## src/rtl/bandit_scheduler.sv

```systemverilog
// -----------------------------------------------------------------------------
// bandit_scheduler
//
// Shares one action_value bandit agent among N environment ports. Ports are
// served one transaction at a time in round-robin order. A transaction moves
// the agent's action to the granted port, then carries that port's reward
// back to the agent. If the port never answers, a fixed penalty reward is
// offered to the agent after TIMEOUT observing cycles so the agent can never
// deadlock.
//
// Ports:
//   clock, reset            single clock, synchronous active-high reset
//   agent_action_*          action stream from the agent (valid/data/ready)
//   agent_action_gready     greedy-only flag of the granted port (1 when idle)
//   agent_reward_*          reward stream to the agent (valid/data/ready)
//   env_request[N]          per-port request for an action
//   env_gready[N]           per-port greedy-only flag
//   env_action_*            per-port action offer, data broadcast to all ports
//   env_reward_*            per-port reward stream, port i on data[8i+7:8i]
//   grant[N]                one-hot granted port, zero when idle
//   timeout                 one-cycle pulse after the penalty is accepted
// -----------------------------------------------------------------------------
module bandit_scheduler #(
    parameter int         N       = 4,
    parameter int         TIMEOUT = 255,
    parameter logic [7:0] PENALTY = 8'h80
) (
    input  logic             clock,
    input  logic             reset,
    input  logic             agent_action_valid,
    input  logic [7:0]       agent_action_data,
    output logic             agent_action_ready,
    output logic             agent_action_gready,
    output logic             agent_reward_valid,
    output logic [7:0]       agent_reward_data,
    input  logic             agent_reward_ready,
    input  logic [N-1:0]     env_request,
    input  logic [N-1:0]     env_gready,
    output logic [N-1:0]     env_action_valid,
    output logic [7:0]       env_action_data,
    input  logic [N-1:0]     env_action_ready,
    input  logic [N-1:0]     env_reward_valid,
    input  logic [8*N-1:0]   env_reward_data,
    output logic [N-1:0]     env_reward_ready,
    output logic [N-1:0]     grant,
    output logic             timeout
);

    localparam int LW = (N > 1) ? $clog2(N) : 1;
    // Timer must hold the value TIMEOUT itself; TIMEOUT=0 still needs 1 bit.
    localparam int TW = $clog2(TIMEOUT + 2);

    localparam logic [TW-1:0] TIMEOUT_C  = TW'(TIMEOUT);
    localparam logic [LW-1:0] LAST_RST_C = LW'(N - 1);
    localparam logic [N-1:0]  ONE_C      = {{(N-1){1'b0}}, 1'b1};

    typedef enum logic [1:0] {
        IDLE      = 2'd0,
        ACTUATING = 2'd1,
        OBSERVING = 2'd2
    } state_t;

    state_t          state_r;
    state_t          state_next_s;
    logic [N-1:0]    grant_r;
    logic [N-1:0]    grant_next_s;
    logic [LW-1:0]   gidx_r;
    logic [LW-1:0]   gidx_next_s;
    logic [LW-1:0]   last_r;
    logic [LW-1:0]   last_next_s;
    logic [TW-1:0]   timer_r;
    logic [TW-1:0]   timer_next_s;
    logic            timeout_r;
    logic            timeout_next_s;

    logic [LW-1:0]   rr_pick_s;
    logic            rr_found_s;
    logic [7:0]      env_rew_data_s;
    logic            penalty_s;

    // Port index reached by stepping 'off' places after 'base', wrapping at N.
    function automatic logic [LW-1:0] rr_idx(input logic [LW-1:0] base,
                                             input int            off);
        int sum;
        sum = (int'(base) + off) % N;
        return LW'(sum);
    endfunction

    // Round-robin search: first requesting port strictly after the last served one.
    always_comb begin
        rr_pick_s  = '0;
        rr_found_s = 1'b0;
        for (int k = 1; k <= N; k++) begin
            if (!rr_found_s && env_request[rr_idx(last_r, k)]) begin
                rr_found_s = 1'b1;
                rr_pick_s  = rr_idx(last_r, k);
            end else begin
                rr_pick_s  = rr_pick_s;
            end
        end
    end

    // Reward lane of the currently granted port.
    always_comb begin
        env_rew_data_s = env_reward_data[int'(gidx_r) * 8 +: 8];
    end

    // Action data is broadcast; only the granted port's valid qualifies it.
    always_comb begin
        env_action_data = agent_action_data;
    end

    // Next-state logic and all handshake routing.
    always_comb begin
        state_next_s        = state_r;
        grant_next_s        = grant_r;
        gidx_next_s         = gidx_r;
        last_next_s         = last_r;
        timer_next_s        = timer_r;
        timeout_next_s      = 1'b0;
        penalty_s           = 1'b0;
        agent_action_ready  = 1'b0;
        agent_action_gready = 1'b1;
        agent_reward_valid  = 1'b0;
        agent_reward_data   = 8'h00;
        env_action_valid    = '0;
        env_reward_ready    = '0;

        case (state_r)
            IDLE: begin
                if (rr_found_s) begin
                    state_next_s = ACTUATING;
                    grant_next_s = ONE_C << rr_pick_s;
                    gidx_next_s  = rr_pick_s;
                end else begin
                    state_next_s = IDLE;
                end
            end

            ACTUATING: begin
                agent_action_gready      = env_gready[gidx_r];
                env_action_valid[gidx_r] = agent_action_valid;
                agent_action_ready       = env_action_ready[gidx_r];
                if (agent_action_valid && env_action_ready[gidx_r]) begin
                    state_next_s = OBSERVING;
                    timer_next_s = '0;
                end else begin
                    state_next_s = ACTUATING;
                end
            end

            OBSERVING: begin
                agent_action_gready = env_gready[gidx_r];
                // A real reward always beats an expiring timer.
                if (env_reward_valid[gidx_r]) begin
                    agent_reward_valid       = 1'b1;
                    agent_reward_data        = env_rew_data_s;
                    env_reward_ready[gidx_r] = agent_reward_ready;
                end else if ((TIMEOUT != 0) && (timer_r == TIMEOUT_C)) begin
                    agent_reward_valid = 1'b1;
                    agent_reward_data  = PENALTY;
                    penalty_s          = 1'b1;
                end else begin
                    agent_reward_valid = 1'b0;
                end

                if (agent_reward_valid && agent_reward_ready) begin
                    state_next_s   = IDLE;
                    last_next_s    = gidx_r;
                    grant_next_s   = '0;
                    timeout_next_s = penalty_s;
                end else begin
                    state_next_s = OBSERVING;
                    // Timer saturates at TIMEOUT so the penalty stays offered.
                    if ((TIMEOUT != 0) && (timer_r != TIMEOUT_C)) begin
                        timer_next_s = timer_r + {{(TW-1){1'b0}}, 1'b1};
                    end else begin
                        timer_next_s = timer_r;
                    end
                end
            end

            default: begin
                state_next_s = IDLE;
                grant_next_s = '0;
                gidx_next_s  = '0;
                timer_next_s = '0;
            end
        endcase
    end

    // State and transaction registers.
    always_ff @(posedge clock) begin
        if (reset) begin
            state_r   <= IDLE;
            grant_r   <= '0;
            gidx_r    <= '0;
            last_r    <= LAST_RST_C;
            timer_r   <= '0;
            timeout_r <= 1'b0;
        end else begin
            state_r   <= state_next_s;
            grant_r   <= grant_next_s;
            gidx_r    <= gidx_next_s;
            last_r    <= last_next_s;
            timer_r   <= timer_next_s;
            timeout_r <= timeout_next_s;
        end
    end

    // Registered status outputs.
    always_comb begin
        grant   = grant_r;
        timeout = timeout_r;
    end

endmodule

```

## config.mk

```make
export PLATFORM = ihp-sg13g2
export DESIGN_NAME = bandit_scheduler
export DESIGN_NICKNAME = d
export VERILOG_FILES = /design/src/rtl/bandit_scheduler.sv
export SDC_FILE = /design/constraint.sdc
export NUM_CORES = 1
export LEC_CHECK = 0
export CAP_MARGIN = 5
export CORE_MARGIN = 22
export CORE_UTILIZATION = 42
export DETAILED_ROUTE_END_ITERATION = 8
export DONT_BUFFER_PORTS = 1
export PLACE_DENSITY_LB_ADDON = 0.3
export SLEW_MARGIN = 25
export SYNTH_ARGS = -nofsm -noshare
export SYNTH_HDL_FRONTEND = slang
export SYNTH_SLANG_ARGS = --single-unit
```

## constraint.sdc

```tcl
create_clock -name clock -period 1.8 [get_ports clock]
set_clock_uncertainty 0.05 [all_clocks]
set_input_delay 0.18 -clock clock [delete_from_list [all_inputs] [get_ports clock]]
set_output_delay 0.18 -clock clock [all_outputs]
set_load 0.1 [all_outputs]
```

== Word level (Yosys, flattened, before mapping) ==
Index checks and enable logic that the tools add are counted.
Word-level totals
  register bits after elaboration: 20
  bits in latches: 0
  bits in writable memories: 0
  ROM bits: 0
  input port bits: 60
  output and inout port bits: 32
  word-level logic and storage cells: 100
  memories kept: 0
Cells by class
  add/sub/neg operators: 5
  $mul: 0
  divide/modulo/power cells: 0
  order comparisons: 6
  equal/unequal tests: 9
  shifts and indexed selects: 2
  muxes and demuxes: 49
  bitwise operators: 7
  reductions and logical operators: 16
Operators with widths (number)
  32-bit by 6-bit indexed part select with 8-bit output: 1
  9-bit 2-to-1 mux: 3
  9-bit one-hot mux with 3 select lines: 1
  8-bit 2-to-1 mux: 3
  4-bit 2-to-1 mux: 5
  1-bit 2-to-1 mux: 19
  2-bit by 3-bit less-than comparator with 1-bit output, second input constant: 5
  1-bit binary-select mux with 2-bit select: 7
  2-bit 2-to-1 mux: 7
  4-bit one-hot mux with 3 select lines: 1
  2-bit inequality test, second input constant: 5
  9-bit by 1-bit adder with 9-bit output, second input constant: 1
  9-bit by 8-bit == test with 1-bit output, second input constant: 1
  9-bit by 8-bit inequality test with 1-bit output, second input constant: 1
  4-bit AND: 2
  1-bit logical AND: 6
  2-bit one-hot mux with 3 select lines: 1
  1-bit NOT: 5
  2-bit by 1-bit adder with 2-bit output, second input constant: 2
  2-bit adder, second input constant: 2
  2-bit one-hot mux with 2 select lines: 1
  2-bit AND reduction: 2
  4-bit AND reduction: 1
  4-bit OR reduction: 1
  other kinds (9): 11

== Longest topological paths before layout ==
Gate-level depths: netlist of the first run.
  depth after elaboration: 16
  gate-level depth with buffers: 6
  gate-level depth less buffers: 5

== Worst setup path before layout of the first run ==
Ideal clock, no wire load.
  path kind: register to output
  from: register gidx_r[1]
  to: output env_reward_ready[0]
  arrival: 1.702 ns
  data required time: 1.570 ns
  setup slack: -0.132 ns
  cell stages (with the launch flop): 6
  buffers on the path: 1
  cells stage by stage: dfrbpq_1 > buf_16 > mux2_1 > mux2_1 > nand3_1 > nor3_1
Between the ends
  word-level cells in the longest chain between the ends: 7
  elaborated cells between the ends (all ways): 10
  those cells by class: 2 x order compare; 6 x mux; 1 x bitwise; 1 x reduce/logical
RTL lines
  from (decl): line 67  | logic [LW-1:0] gidx_r;
  from (signal assigned): line 204  | gidx_r <= gidx_next_s;
  2-bit by 3-bit less-than comparator with 1-bit output (implied by the code) / 2-bit by 1-bit >= comparator with 1-bit output (equally long branches): line 158  | env_reward_ready[gidx_r] = agent_reward_ready;
  1-bit logical AND (implied by the code): line 158
  1-bit 2-to-1 mux (implied by the code): line 158
  1-bit demux with 2-bit select: line 158
  4-bit AND (no source line)
  4-bit 2-to-1 mux *: line 155  | if (env_reward_valid[gidx_r]) begin
  4-bit 2-to-1 mux *: line 129  | case (state_r)
  to (decl): line 44  | output logic [N-1:0] env_reward_ready,
Every way passes the cells marked *; elsewhere a longest branch is shown, timed or not. The select of a mux whose other input is x is not followed.

== Worst setup path after layout of the first run ==
  from: register gidx_r[1]
  to: output env_action_valid[2]
Between the ends
  word-level cells in the longest chain between the ends: 6
  elaborated cells between the ends (all ways): 7
  those cells by class: 2 x order compare; 3 x mux; 1 x bitwise; 1 x reduce/logical
RTL lines
  2-bit by 3-bit less-than comparator with 1-bit output (implied by the code) / 2-bit by 1-bit >= comparator with 1-bit output (equally long branches): line 142  | env_action_valid[gidx_r] = agent_action_valid;
  1-bit logical AND (implied by the code): line 142
  1-bit 2-to-1 mux (implied by the code): line 142
  1-bit demux with 2-bit select *: line 142
  4-bit AND (no source line) *
  4-bit 2-to-1 mux *: line 129
  to (decl): line 39  | output logic [N-1:0] env_action_valid,
Every way passes the cells marked *; elsewhere a longest branch is shown, timed or not.

==> results of run 1 <==
## sequential cells by signal (all words and copies together), names as in the netlist
register and cells:
gidx_r 2, timer_r 9, last_r 2, grant 4, state_r 2, timeout 1
## where the power goes
part	total, mW	switching, mW	internal, mW
clock network	0.196	0.0938	0.102
logic	0.217	0.118	0.0985
registers	0.638	0.0277	0.610
## routing by layer
| metal | share of wire | GRT usage |
|---|---|---|
| Metal5 | 0 | 0 |
| Metal4 | 0.011 | 0.000544 |
| Metal2 | 0.44 | 0.120 |
| Metal3 | 0.55 | 0.102 |
## synth_stat cells
| library cell | count |
|---|---|
| o21ai_1 | 16 |
| and4_1 | 1 |
| nor2b_2 | 1 |
| a21oi_2 | 1 |
| nor4_2 | 1 |
| or2_1 | 4 |
| nand2_1 | 15 |
| a21oi_1 | 17 |
| and2_1 | 9 |
| nor3_1 | 7 |
| nor4_1 | 2 |
| mux4_1 | 10 |
| a22oi_1 | 3 |
| nand2b_1 | 9 |
| buf_1 | 14 |
| a221oi_1 | 3 |
| or4_2 | 1 |
| a21o_1 | 4 |
| nand2b_2 | 1 |
| nand4_1 | 1 |
| nor2_1 | 18 |
| buf_2 | 2 |
| inv_1 | 6 |
| tiehi | 1 |
| nand3b_1 | 5 |
| buf_16 | 1 |
| nor2b_1 | 14 |
| mux2_1 | 11 |
| or2_2 | 1 |
| dfrbpq_1 | 20 |
| nand3_1 | 8 |
## worst min-delay path by stage
stage	cells after the start	endpoint	startpoint	slack (ns)
6_report	2	timeout	agent_reward_ready	0.03
5_1_grt	2	timeout	agent_reward_ready	0.02
4_1_cts	1	state_r[1]	reset	0.0006
3_5_place_dp	1	timer_r[4]	reset	0.20
3_3_place_gp	1	timer_r[5]	reset	0.20
2_1_floorplan	2	timer_r[8]	timer_r[8]	0.21
## what timing repair did
item,4_1_cts,5_1_grt
endpoints found under the hold margin,5,3
resized for setup,0,0
hold buffers,2,1
## critical path: cells and delay by family, from the launching register on
family / cells / cell delay (ns)
buffers and inverters: 3 / 0.81
DFF: 1 / 0.27
and+or+nand+nor: 2 / 0.18
## area by class of cell
type / instances / share of cell area
Clock buffer: 5 / 0.0200
Multi-Input combinational cell: 163 / 0.529
Tie cell: 20 / 0.0400
Sequential cell: 20 / 0.270
Inverter: 6 / 0.00901
Timing Repair Buffer: 31 / 0.132
## placed cells by master (no fill, tap or decap), types with 2 or more instances in the layout
cell type / count
a21o_1: 4
tiehi: 20
and2_1: 9
o21ai_1: 16
nand2b_1: 9
mux2_1: 11
nor4_1: 2
nor3_1: 6
a221oi_1: 3
mux4_1: 10
buf_8: 13
a22oi_1: 3
nor2_1: 18
dfrbpq_1: 20
dlygate4sd3_1: 3
nand3_1: 8
buf_1: 8
or2_1: 4
nor2b_1: 14
inv_1: 6
buf_4: 5
a21oi_1: 17
buf_2: 7
nand3b_1: 5
nand2_1: 15
## stage by stage
stage	area, um^2	hold WS, ns
finish	3630	0.0317
global route	3630	0.0231
CTS	3610	0.000596
detailed placement	3500	0.203
global placement	3500	0.195
floorplan	3240	0.214
## cells by family (layout without fill, tap and decap cells)
logic type | count (synthesis) | count (layout)
AOI/OAI and AO/OA | 44 | 44
buffers and inverters | 23 | 42
DFF | 20 | 20
muxes | 21 | 21
other | 1 | 20
and+or+nand+nor | 98 | 98
==> results.md, run 1 <==
* Status: completed
* R2r endpoint: timer_r[7]
* Critical-path cell list: buf_1, buf_1, nand2b_1, nor2_1, buf_2
* Post-synthesis simple-gate area fraction at 0.287
* Crit. End Element: output port
* Core Rows at 22
* Setup TNS at 0 ns
* FF+latch count, synth at 20
* Largest family of logic cells by synthesized area: simple AND/OR/NAND/NOR gates
* First DRT Iteration DRCs at 69
* Max Cap Violations at 0
* Clock transition at path regs at 0.04 ns
* Slew margin rel. at 0.822
* Routed wl Metal3 at 3800 um
* Horiz. Die Dim at 130 um
* Yosys top cell area share at 0.317
* Fillers at 415
* Pwr Total at 1.05 mW
* Synth top area cells: dfrbpq_1 (32%), mux4_1 (12%), mux2_1 (6.4%), a21oi_1 (5.0%), o21ai_1 (4.7%)
* Worst IR drop on VDD at 3.23 mV
* Setup CP Type: flip-flop to output port
* Initial core utilization at 0.436
* Worst Hold Class: input pin to flip-flop
* DRC at 0
* Pwr/cell area at 290 nW/um^2
* Syn Std Cell Area at 3100 um^2
* Setup repair bufs after CTS at 0
* Area of the multi-input gates at 1920 um^2
* Ports at 92
* CTS Buffer Depth at 2
* Compound-cell area share of the yosys netlist at 0.142
* Routed Antenna Nets at 0
* Worst-path fanout max at 8
* Reg area at 980 um^2
* Total GRT Usage at 0.0552
* Syn. warnings at 1
* Post-layout util at 0.510
* WP data required at 1.57 ns
* Max-fanout violation count at 0
* Metal2 wire length at 3020 um
* Multiplexer area fraction after synthesis at 0.188
* Placed Instances at 237
* XOR/XNOR Fraction of Synth Area at 0
* Drt pass-1 iters at 4
* Die Height at 130 um
* Area delta synth->final at 17.1%
* Worst path max stage delay at 0.33 ns
* Clock root cell: buf_4
* DPL Wire Length at 5640 um
* Hold Violations, Final at 0
* Final nets at 307
* R2R Setup Slk at 0.38 ns
* Setup violators final at 0
* Mapped Cells at 207
* Fraction of layout cells with a size suffix above 1 at 0.131
* Worst path most repeated cell: buf_1
* DR WL/cell at 28.1 um
* Place WS at 0.319 ns
* Final min period at 1.69 ns
* H-tree depth at 2
* Worst Setup SP: gidx_r[1]
* Arrival time at the worst endpoint at 1.46 ns
* Final Max Slew Viols at 0
* Sink Count at 20
* Die ar. at 16900 um^2
* FMAX at 593 MHz
* RSZ-0062 raised after global routing: false
* Metal4 WL post-DR at 73 um
* Seq/Total Area, Yosys at 0.317
* Worst-skew pair later-pin latency at 0.19 ns
* Core Area at 7110 um^2
* Tcrit/Tclk final at 0.937
* ANT cells at 0
* Critical Path End: env_action_valid[2]
* Vias in the first global route at 1537
* Setup ws final at 0.113 ns
* Via Count at 1500
* WL final at 6890 um
* # port buffers at 0
* Lkg Pwr at 238 nW
* Startpoint Class: flip-flop
* Number of buffers created by CTS at 5
* Final Non-Filler Cells at 245
* Via/cell ratio at 6.12
* Placer Congestion at 0.659
* CTS tree: done
* Grt total ovfl at 0
* Global-route wire length before repair at 10300 um
* Worst path slowest cell: buf_1
* Initial antenna violation count at 0
* Post-synth top area cell: dfrbpq_1
* Largest net degree at the start of global routing at 17
* Avg Cell Area, Syn at 15.0 um^2
* R2R depth at 5
* Slew @ Worst Pin at 0.447 ns
* Well Taps at 0
* Cell variety after synth at 31
* Reg-to-Reg Start: timer_r[2]
No activity file was read; power rests on OpenSTA's default activity.
==> run 2: changes to the inputs <==
Settings changed: RECOVER_POWER from default to 50, REMOVE_ABC_BUFFERS from default to 1.
==> run 2 against run 1 <==
Net effect: power about the same; maximum frequency up 0.23%; hold slack worse by 0.0032 ns; worst setup slack improved by 0.0039 ns; final area fell by 1.4%; routed wire length is 0.33% higher; clock power grew 3%; first-iteration DRC count decreased by 42%; largest cell class unchanged.
==> results.md, run 2 (synthesis results as in run 1) <==
* Die Height at 130 um
* Fraction of layout cells with a size suffix above 1 at 0.111
* Drt pass-1 iters at 4
* DRC at 0
* Final Non-Filler Cells at 243
* Hold path cells at 2
* Largest reg by FF count: timer_r
* Pwr Total at 1.05 mW
* Max-fanout violation count at 0
* CTS tree: done
* Worst-path fanout max at 7
* Worst path most repeated cell: buf_1
* Worst path max stage delay at 0.30 ns
* Number of buffers created by CTS at 5
* Final nets at 305
* Via/cell ratio at 6.08
* # port buffers at 0
* DPL Wire Length at 5600 um
* Die ar. at 16900 um^2
* WL final at 6910 um
* Sink Count at 20
* Hold EP: timeout
* Most frequent cells in the layout: dfrbpq_1 (20), tiehi (20), nor2_1 (18), a21oi_1 (18), o21ai_1 (16)
* Startpoint Class: flip-flop
* Placer Congestion at 0.657
* First DRT Iteration DRCs at 40
* Routed Antenna Nets at 0
* Core Rows at 22
* Total GRT Usage at 0.0551
* Vias in the first global route at 1578
* Worst-skew pair later-pin latency at 0.19 ns
* Clock transition at path regs at 0.04 ns
* ANT cells at 0
* H-tree depth at 2
* Clock root cell: buf_4
* Number of flip-flops in the largest register at 9
* DR WL/cell at 28.4 um
* Arrival time at the worst endpoint at 1.45 ns
* R2R depth at 5
* Hold path start: agent_reward_ready
* Slew margin rel. at 0.822
* Grt total ovfl at 0
* Core Area at 7110 um^2
* Initial core utilization at 0.436
* Global-route wire length before repair at 10300 um
* Worst Hold Class: input pin to flip-flop
* Largest net degree at the start of global routing at 16
* Slew @ Worst Pin at 0.446 ns
* Horiz. Die Dim at 130 um
* Area delta synth->final at 15.5%
* Ports at 92
* Max Cap Violations at 0
* Final Max Slew Viols at 0
* Status: completed
* R2r endpoint: grant[0]
* Initial antenna violation count at 0
* Crit. End Element: output port
* Placed Instances at 235
* Pwr/cell area at 294 nW/um^2
* CTS Buffer Depth at 2
* Final min period at 1.68 ns
* Worst IR drop on VDD at 2.13 mV
* Lkg Pwr at 238 nW
* Critical-path cell list: buf_1, buf_1, mux4_1, nand2_1, a21oi_1, buf_8
* Well Taps at 0
* Setup CP Type: flip-flop to output port
* RSZ-0062 raised after global routing: false
* FMAX at 594 MHz
* Setup violators final at 0
* Via Count at 1478
* Tcrit/Tclk final at 0.935
* R2R Setup Slk at 0.24 ns
* Hold Violations, Final at 0
* Worst Setup SP: gidx_r[1]
* Worst path slowest cell: mux4_1
* WP data required at 1.57 ns
* Reg-to-Reg Start: timer_r[0]
run 2: cell count changes in the layout (fill, tap and decap cells not counted):
cell and delta:
a21oi_1 +1, a21oi_2 -1, buf_2 -1, buf_8 -1, nand2b_1 +1, nand2b_2 -1
nor3_1 +1, nor3_2 -1
run 2: worst max-delay path by stage:
stage,slack (ns),cells past startpoint,endpoint
after global routing,0.04,6,agent_reward_data[7]
after global placement,0.34,6,agent_reward_data[7]
after detailed placement,0.32,6,agent_reward_data[7]
after floorplan,-0.41,4,env_reward_ready[0]
after CTS,0.10,6,agent_reward_data[7]
final,0.12,6,agent_reward_data[7]
run 2: layer usage:
| layer | global-route usage | wire [um] | vias to the layer above |
|---|---|---|---|
| Metal2 | 0.120 | 3260 | 658 |
| Metal4 | 0 | 61 | 0 |
| Metal3 | 0.102 | 3590 | 13 |
| Metal1 | - | - | 807 |
| Metal5 | 0 | 0 | - |
run 2: per-stage QoR:
stage | util | instance area [um^2] | hold slack [ns] | TNS [ns] | setup WS (ns)
2_1_floorplan | - | 3070 | 0.183 | -1.57 | -0.411
3_3_place_gp | 0.487 | 3460 | 0.198 | 0 | 0.343
3_5_place_dp | 0.487 | 3460 | 0.199 | 0 | 0.317
4_1_cts | 0.502 | 3570 | 0.00237 | 0 | 0.102
5_1_grt | 0.503 | 3570 | 0.0147 | 0 | 0.0374
6_report | 0.503 | 3570 | 0.0285 | 0 | 0.117
run 2: what timing repair did:
action,CTS,global route
hold buffers,2,1
setup buffers,0,0
endpoints found under the hold margin,7,2
gates resized for setup,0,0
setup endpoints to repair,0,0
run 2: worst max-delay path, delay by kind of cell, from the launching register on:
family | cells | cell delay [ns]
mux | 1 | 0.30
simple gates | 1 | 0.04
compound gates | 1 | 0.08
flops | 1 | 0.25
buf+inv | 3 | 0.58
run 2: area by class of cell:
class                      count  area, um^2
fill                         427        3530
inverter                       6        32.7
tie                           20         145
multi-input combinational    163        1900
timing repair buffer          29         445
sequential                    20         980
clock buffer                   5        72.6
run 2: where the power goes:
group | switching, mW | internal, mW
clock network | 0.0991 | 0.102
logic | 0.116 | 0.0950
registers | 0.0284 | 0.610
